### config.mk
export PLATFORM = ihp-sg13g2
export DESIGN_NAME = seq_det_prog
export DESIGN_NICKNAME = d
export VERILOG_FILES = /design/src/rtl/seq_det_prog.sv
export SDC_FILE = /design/constraint.sdc
export NUM_CORES = 1
export LEC_CHECK = 0
export ABC_CLOCK_PERIOD_IN_PS = 2200
export BUFFER_PORTS_ARGS = -buffer_cell sg13g2_buf_4
export CORE_ASPECT_RATIO = 1.2
export CORE_MARGIN = 17
export CORE_UTILIZATION = 53
export CTS_CLUSTER_SIZE = 5
export DETAILED_ROUTE_END_ITERATION = 10
export PLACE_DENSITY = 0.74
export SETUP_SLACK_MARGIN = 0.2
export SLEW_MARGIN = 15
export SYNTH_ARGS = -nofsm -noshare
export SYNTH_HDL_FRONTEND = slang
export SYNTH_SLANG_ARGS = --single-unit
### constraint.sdc
create_clock -name clock -period 2.2 [get_ports clock]
set_input_delay 0.22 -clock clock [delete_from_list [all_inputs] [get_ports clock]]
set_output_delay 0.22 -clock clock [all_outputs]
set_load 0.03 [all_outputs]
### src/rtl/seq_det_prog.sv
// -----------------------------------------------------------------------------
// seq_det_prog
//
// Runtime-programmable serial sequence detector. It watches a valid-qualified
// serial bit stream and pulses 'out' for one cycle whenever the most recent
// 'len' accepted bits equal the active pattern, ignoring don't-care positions.
// The pattern, mask, length and overlap mode are loaded at run time, so no
// re-synthesis is needed. A saturating match counter is provided.
//
// Bit ordering: pattern/mask bit 0 corresponds to the most recently accepted
// bit, bit 1 to the bit before it, and so on.
//
// Ports:
//   clock        in   sole clock, rising edge
//   reset        in   synchronous, active-high; restores the default config
//   data_valid   in   qualifies data_stream
//   data_stream  in   serial input bit
//   cfg_load     in   one-cycle strobe; latches cfg_* and clears history/count
//   cfg_pattern  in   [N_MAX-1:0] pattern to match
//   cfg_mask     in   [N_MAX-1:0] 1 = compare bit, 0 = don't care
//   cfg_len      in   [LW-1:0] pattern length (0 -> 1, >N_MAX -> N_MAX)
//   cfg_overlap  in   1 = overlapping matches allowed
//   out          out  registered one-cycle match pulse
//   match_count  out  [CW-1:0] saturating match counter
//   count_sat    out  sticky: counter has reached all-ones
//   armed        out  registered: fill >= active length
// -----------------------------------------------------------------------------
module seq_det_prog #(
  parameter int                N_MAX           = 8,
  parameter int                CW              = 8,
  parameter int                DEFAULT_LEN     = 4,
  parameter logic [N_MAX-1:0]  DEFAULT_PATTERN = 8'b0000_0110,
  localparam int               LW              = $clog2(N_MAX + 1)
) (
  input  logic             clock,
  input  logic             reset,
  input  logic             data_valid,
  input  logic             data_stream,
  input  logic             cfg_load,
  input  logic [N_MAX-1:0] cfg_pattern,
  input  logic [N_MAX-1:0] cfg_mask,
  input  logic [LW-1:0]    cfg_len,
  input  logic             cfg_overlap,
  output logic             out,
  output logic [CW-1:0]    match_count,
  output logic             count_sat,
  output logic             armed
);

  localparam logic [LW-1:0] LEN_MAX = LW'(N_MAX);
  localparam logic [LW-1:0] LEN_DEF = LW'(DEFAULT_LEN);
  localparam logic [CW-1:0] CNT_MAX = '1;

  // Zero length is meaningless (would match every bit with no compare), so it
  // is promoted to 1; lengths beyond the shift register are clipped.
  function automatic logic [LW-1:0] clamp_len(input logic [LW-1:0] l);
    logic [LW-1:0] r;
    if (l == '0) begin
      r = LW'(1);
    end else if (l > LEN_MAX) begin
      r = LEN_MAX;
    end else begin
      r = l;
    end
    return r;
  endfunction

  // Mask with the low l bits set: restricts the compare to the active length.
  function automatic logic [N_MAX-1:0] len_to_mask(input logic [LW-1:0] l);
    logic [N_MAX-1:0] m;
    m = '0;
    for (int i = 0; i < N_MAX; i++) begin
      m[i] = (i < int'(l));
    end
    return m;
  endfunction

  // Counter increment that holds at all-ones instead of wrapping.
  function automatic logic [CW-1:0] sat_inc(input logic [CW-1:0] c);
    logic [CW-1:0] r;
    if (c == CNT_MAX) begin
      r = c;
    end else begin
      r = c + CW'(1);
    end
    return r;
  endfunction

  // Active configuration
  logic [N_MAX-1:0] pattern_q;
  logic [N_MAX-1:0] mask_q;
  logic [LW-1:0]    len_q;
  logic             overlap_q;

  // Stream state
  logic [N_MAX-1:0] shift_p1;
  logic [LW-1:0]    fill_p1;
  logic             match_p1;
  logic [CW-1:0]    count_p1;
  logic             sat_p1;
  logic             armed_p1;

  // Combinational evaluation of the incoming bit
  logic [N_MAX-1:0] shift_next;
  logic [N_MAX-1:0] len_mask;
  logic [N_MAX-1:0] diff;
  logic [LW:0]      fill_inc;
  logic             len_ok;
  logic             hit;
  logic [LW-1:0]    fill_acc;
  logic [LW-1:0]    fill_next;
  logic [CW-1:0]    count_next;

  always_comb begin
    shift_next = {shift_p1[N_MAX-2:0], data_stream};
    len_mask   = len_to_mask(len_q);
    // Compare against the history including the bit arriving now, so the
    // registered pulse lands on the same edge that samples the final bit.
    diff       = (shift_next ^ pattern_q) & mask_q & len_mask;
    fill_inc   = {1'b0, fill_p1} + (LW+1)'(1);
    len_ok     = (fill_inc >= {1'b0, len_q});
    hit        = data_valid && len_ok && (diff == '0);

    if (fill_p1 == LEN_MAX) begin
      fill_acc = fill_p1;
    end else begin
      fill_acc = fill_p1 + LW'(1);
    end

    // Non-overlapping: a match consumes the history, so a fresh len bits
    // are needed before the next match. Shift contents are left as-is.
    if (hit && !overlap_q) begin
      fill_next = '0;
    end else begin
      fill_next = fill_acc;
    end

    count_next = sat_inc(count_p1);
  end

  // ---- stage p1: registered state and outputs ----
  always_ff @(posedge clock) begin
    if (reset) begin
      pattern_q <= DEFAULT_PATTERN;
      mask_q    <= '1;
      len_q     <= clamp_len(LEN_DEF);
      overlap_q <= 1'b1;
      shift_p1  <= '0;
      fill_p1   <= '0;
      match_p1  <= 1'b0;
      count_p1  <= '0;
      sat_p1    <= 1'b0;
      armed_p1  <= 1'b0;
    end else if (cfg_load) begin
      // Any data bit in this cycle is dropped: history restarts with the
      // new configuration.
      pattern_q <= cfg_pattern;
      mask_q    <= cfg_mask;
      len_q     <= clamp_len(cfg_len);
      overlap_q <= cfg_overlap;
      shift_p1  <= '0;
      fill_p1   <= '0;
      match_p1  <= 1'b0;
      count_p1  <= '0;
      sat_p1    <= 1'b0;
      armed_p1  <= 1'b0;
    end else begin
      match_p1 <= hit;
      if (data_valid) begin
        shift_p1 <= shift_next;
        fill_p1  <= fill_next;
        armed_p1 <= (fill_next >= len_q);
      end
      if (hit) begin
        count_p1 <= count_next;
        if (count_next == CNT_MAX) begin
          sat_p1 <= 1'b1;
        end
      end
    end
  end

  assign out         = match_p1;
  assign match_count = count_p1;
  assign count_sat   = sat_p1;
  assign armed       = armed_p1;

endmodule

==> key figures <==
Status
  – Status: finished clean

Synth
  – Avg Synthesized Cell Area: 15.2 um^2
  – Post-Synthesis Cells: 304
  – Yosys cell types: 31
  – Synth Warn #: 1
  – Seq/Total Area, Yosys: ~46%
  – Top FF cell, synth: dfrbpq_1
  – #FFs+latches synth: 43
  – Largest cells by area after synthesis: dfrbpq_1 46%, nand2_1 6.3%, a21oi_1 4.9%, o21ai_1 4.5%, or2_1 3.5%
  – Synthesized area: 4620 um^2
  – Post-synth top area share: 45.6%
  – Synth area leader: dfrbpq_1

GRT
  – GRT overflow: 0
  – Largest net degree at the start of global routing: 9
  – GR Util All Layers: 7.66%
  – First-pass GRT wire length: around 14,000 um
  – Vias in the first global route: approximately 2,200
  – Initial antenna violation count: 0

Clock network
  – Setup Buffers After CTS: 0
  – Number of H-tree levels: 3
  – Clk buf depth: 2
  – Clock latency on the worst-skew pair: between 0.2 and 0.25 ns
  – CTS tree: built
  – Clock root buffer: buf_4
  – Hold-fix buffers, CTS: 0
  – Clock transition at the registers of the reported paths: 0.05 ns
  – CTS Buf Count: 9
  – # clock sinks: 43
  – # resized after CTS: 0

Timing
  – Final setup TNS: 0 ns
  – Final setup violation count: 0
  – RSZ-0062 raised after global routing: false
  – Worst-Margin Slew: 0.427 ns
  – Final Max Slew Viols: 0
  – Clock Skew: 0.0106 ns
  – Max-fanout violation count: 0
  – Worst slew margin: 83.0%
  – Min Tclk post-route: between 1.5 and 2 ns
  – Post-route setup slack: around 0.43 ns
  – Fmax: 564 MHz
  – Final Hold Fails: 0
  – Fin crit share: 80.6%

Worst setup path
  – Max incr delay on CP: 0.29 ns
  – Worst setup startpoint: fill_p1[1]
  – CP delay by family, top: compound AO/OA/AOI/OAI gates
  – CP max FO: 8
  – Cell Chain, Critical Path: buf_1, and3_1, o21ai_1, or4_1, a221oi_1, nand4_1, a221oi_1
  – CP max stage cell: a221oi_1
  – CP endpoint kind: register
  – Reg-to-reg startpoint: fill_p1[1]
  – Crit path kind: reg -> reg
  – Crit path DAT: 1.86 ns
  – Worst path bufs/invs: 1
  – Crit start category: register
  – WP data required: 2.28 ns
  – Most used cell, CP: a221oi_1

Die
  – Initial Utilization: 55.6%
  – FP Rows: 26
  – N_taps: 0
  – Die area: between 15,000 and 20,000 um^2
  – Die W: 119 um
  – Core box area: 8300 um^2
  – I/O Pins: 37
  – Die height: 136 um

Pwr
  – Comb pwr share: 8.9%
  – Worst vdd ir: about 0.0021 V
  – Net Sw Power: about 0.27 mW
  – Switching share of power: 17.5%
  – Static leakage: 196 nW
  – Pint: 1.28 mW
  – Sequential power share: between 60% and 70%
  – Clk pwr share: 21.9%
  – Power density over cell area: between 200 and 300 nW/um^2

Layout
  – Layout Nets: about 420
  – Area growth, synth to finish: 19.8%
  – Filler cell count in the final layout: 443
  – Fraction of layout cells with a size suffix above 1: 11.9%
  – Diode count: 0

Route
  – Initial drt markers: 171
  – Routed via count: 2,178
  – Drc violations: 0
  – Drt total wl: approximately 8300 um
  – Average wire per standard cell: 21.0 um
  – Antenna viol nets, final: 0
  – Via/cell ratio: 5.53
  – Drt pass-1 iters: 4

Placement
  – Final GP Congestion: 0.503
  – Input/output buffers: 36
  – Detail Placement HPWL: 6570 um
  – Setup WS pre-CTS: between 0.4 and 0.5 ns

Flow run
  – Maxcap violations: 0

Worst hold path
  – Hold WC Path Type: in -> reg
  – Worst hold path startpoint: cfg_len[3]
synth_stat cells (7+ instances only):
cell type,n
nand2b_1,11
buf_1,13
a221oi_1,9
dfrbpq_1,43
or2_1,18
mux2_1,8
a21oi_1,25
nor2_1,15
inv_1,18
nand2_1,40
o21ai_1,23
and2_1,7
nor3_1,10
logic make-up after synthesis:
family	Yosys count	share of synthesized area [%]
and+or+nand+nor	140	27.6
xor gates and xnor gates	9	2.83
other	1	0.157
AOI/OAI and AO/OA	64	14.0
buffers and inverters	39	6.68
muxes	8	3.14
DFF	43	45.6
worst paths after layout:
path	endpoint	slack, ns	cells after the start
hold reg to reg	match_count[7]	0.32	2
hold / removal	len_q[3]	0.16	3
setup reg to reg	match_count[5]	0.43	7
setup / recovery	match_count[5]	0.43	7
area by class of cell:
cell class / instances / area (um^2) / area share, %
clock inverter: 5 / 27.2 / 0.492
sequential: 43 / 2110 / 38.1
tie: 43 / 312 / 5.64
clock buffer: 9 / 131 / 2.36
multi-input combinational: 221 / 2200 / 39.7
timing repair buffer: 55 / 660 / 11.9
inverter: 18 / 98.0 / 1.77
flip-flops by register name, indices dropped and copies added, names as in the netlist:
signal       count
out              1
overlap_q        1
count_sat        1
match_count      8
len_q            4
fill_p1          4
armed            1
shift_p1         7
mask_q           8
pattern_q        8
power by group through the flow:
stage          Sequential, mW  Combinational, mW  Clock (mW)
2_1_floorplan            1.08             0.0937           0
3_3_place_gp             1.09              0.134           0
3_5_place_dp             1.09              0.136           0
4_1_cts                  1.08              0.137       0.355
5_1_grt                  1.08              0.155       0.389
6_report                 1.08              0.138       0.342
stage by stage:
stage | instance area [um^2] | std cells | total power [mW] | util, % | hold slack (ns)
finish | 5530 | 394 | 1.56 | 66.6 | 0.157
global route | 5530 | 394 | 1.62 | 66.6 | 0.133
CTS | 5530 | 394 | 1.57 | 66.6 | 0.149
detailed placement | 5370 | 380 | 1.23 | 64.7 | 0.314
global placement | 5370 | 380 | 1.22 | 64.7 | 0.288
floorplan | 4920 | 346 | 1.18 | - | 0.291
cell usage in the layout (no fill, tap or decap), drive strengths merged:
cell type,n
or4,5
nor2b,3
dfrbpq,43
and3,6
a21oi,25
and2,7
tiehi,43
xnor2,4
nand2b,11
nor4,4
a22oi,5
o21ai,23
nand3,6
xor2,5
nand3b,3
buf,64
nand4,6
or2,18
inv,23
nand2,40
or3,2
and4,2
a21o,2
nor2,16
a221oi,9
nor3,11
mux2,8
per-layer routing:
layer,vias to the layer above,wire length [um],global-route usage (%)
Metal2,941,4800,20.6
Metal4,0,107,0
Metal3,25,3380,11.3
Metal5,-,0,0
Metal1,1212,-,-
worst register-to-register path: stages, from the launching register on:
cell and delay, ns:
dfrbpq_1 0.27, buf_1 0.17, and3_1 0.21, o21ai_1 0.10
or4_1 0.18, a221oi_1 0.29, nand4_1 0.19, a221oi_1 0.20
Note: power is estimated with default switching activity, not from simulation.
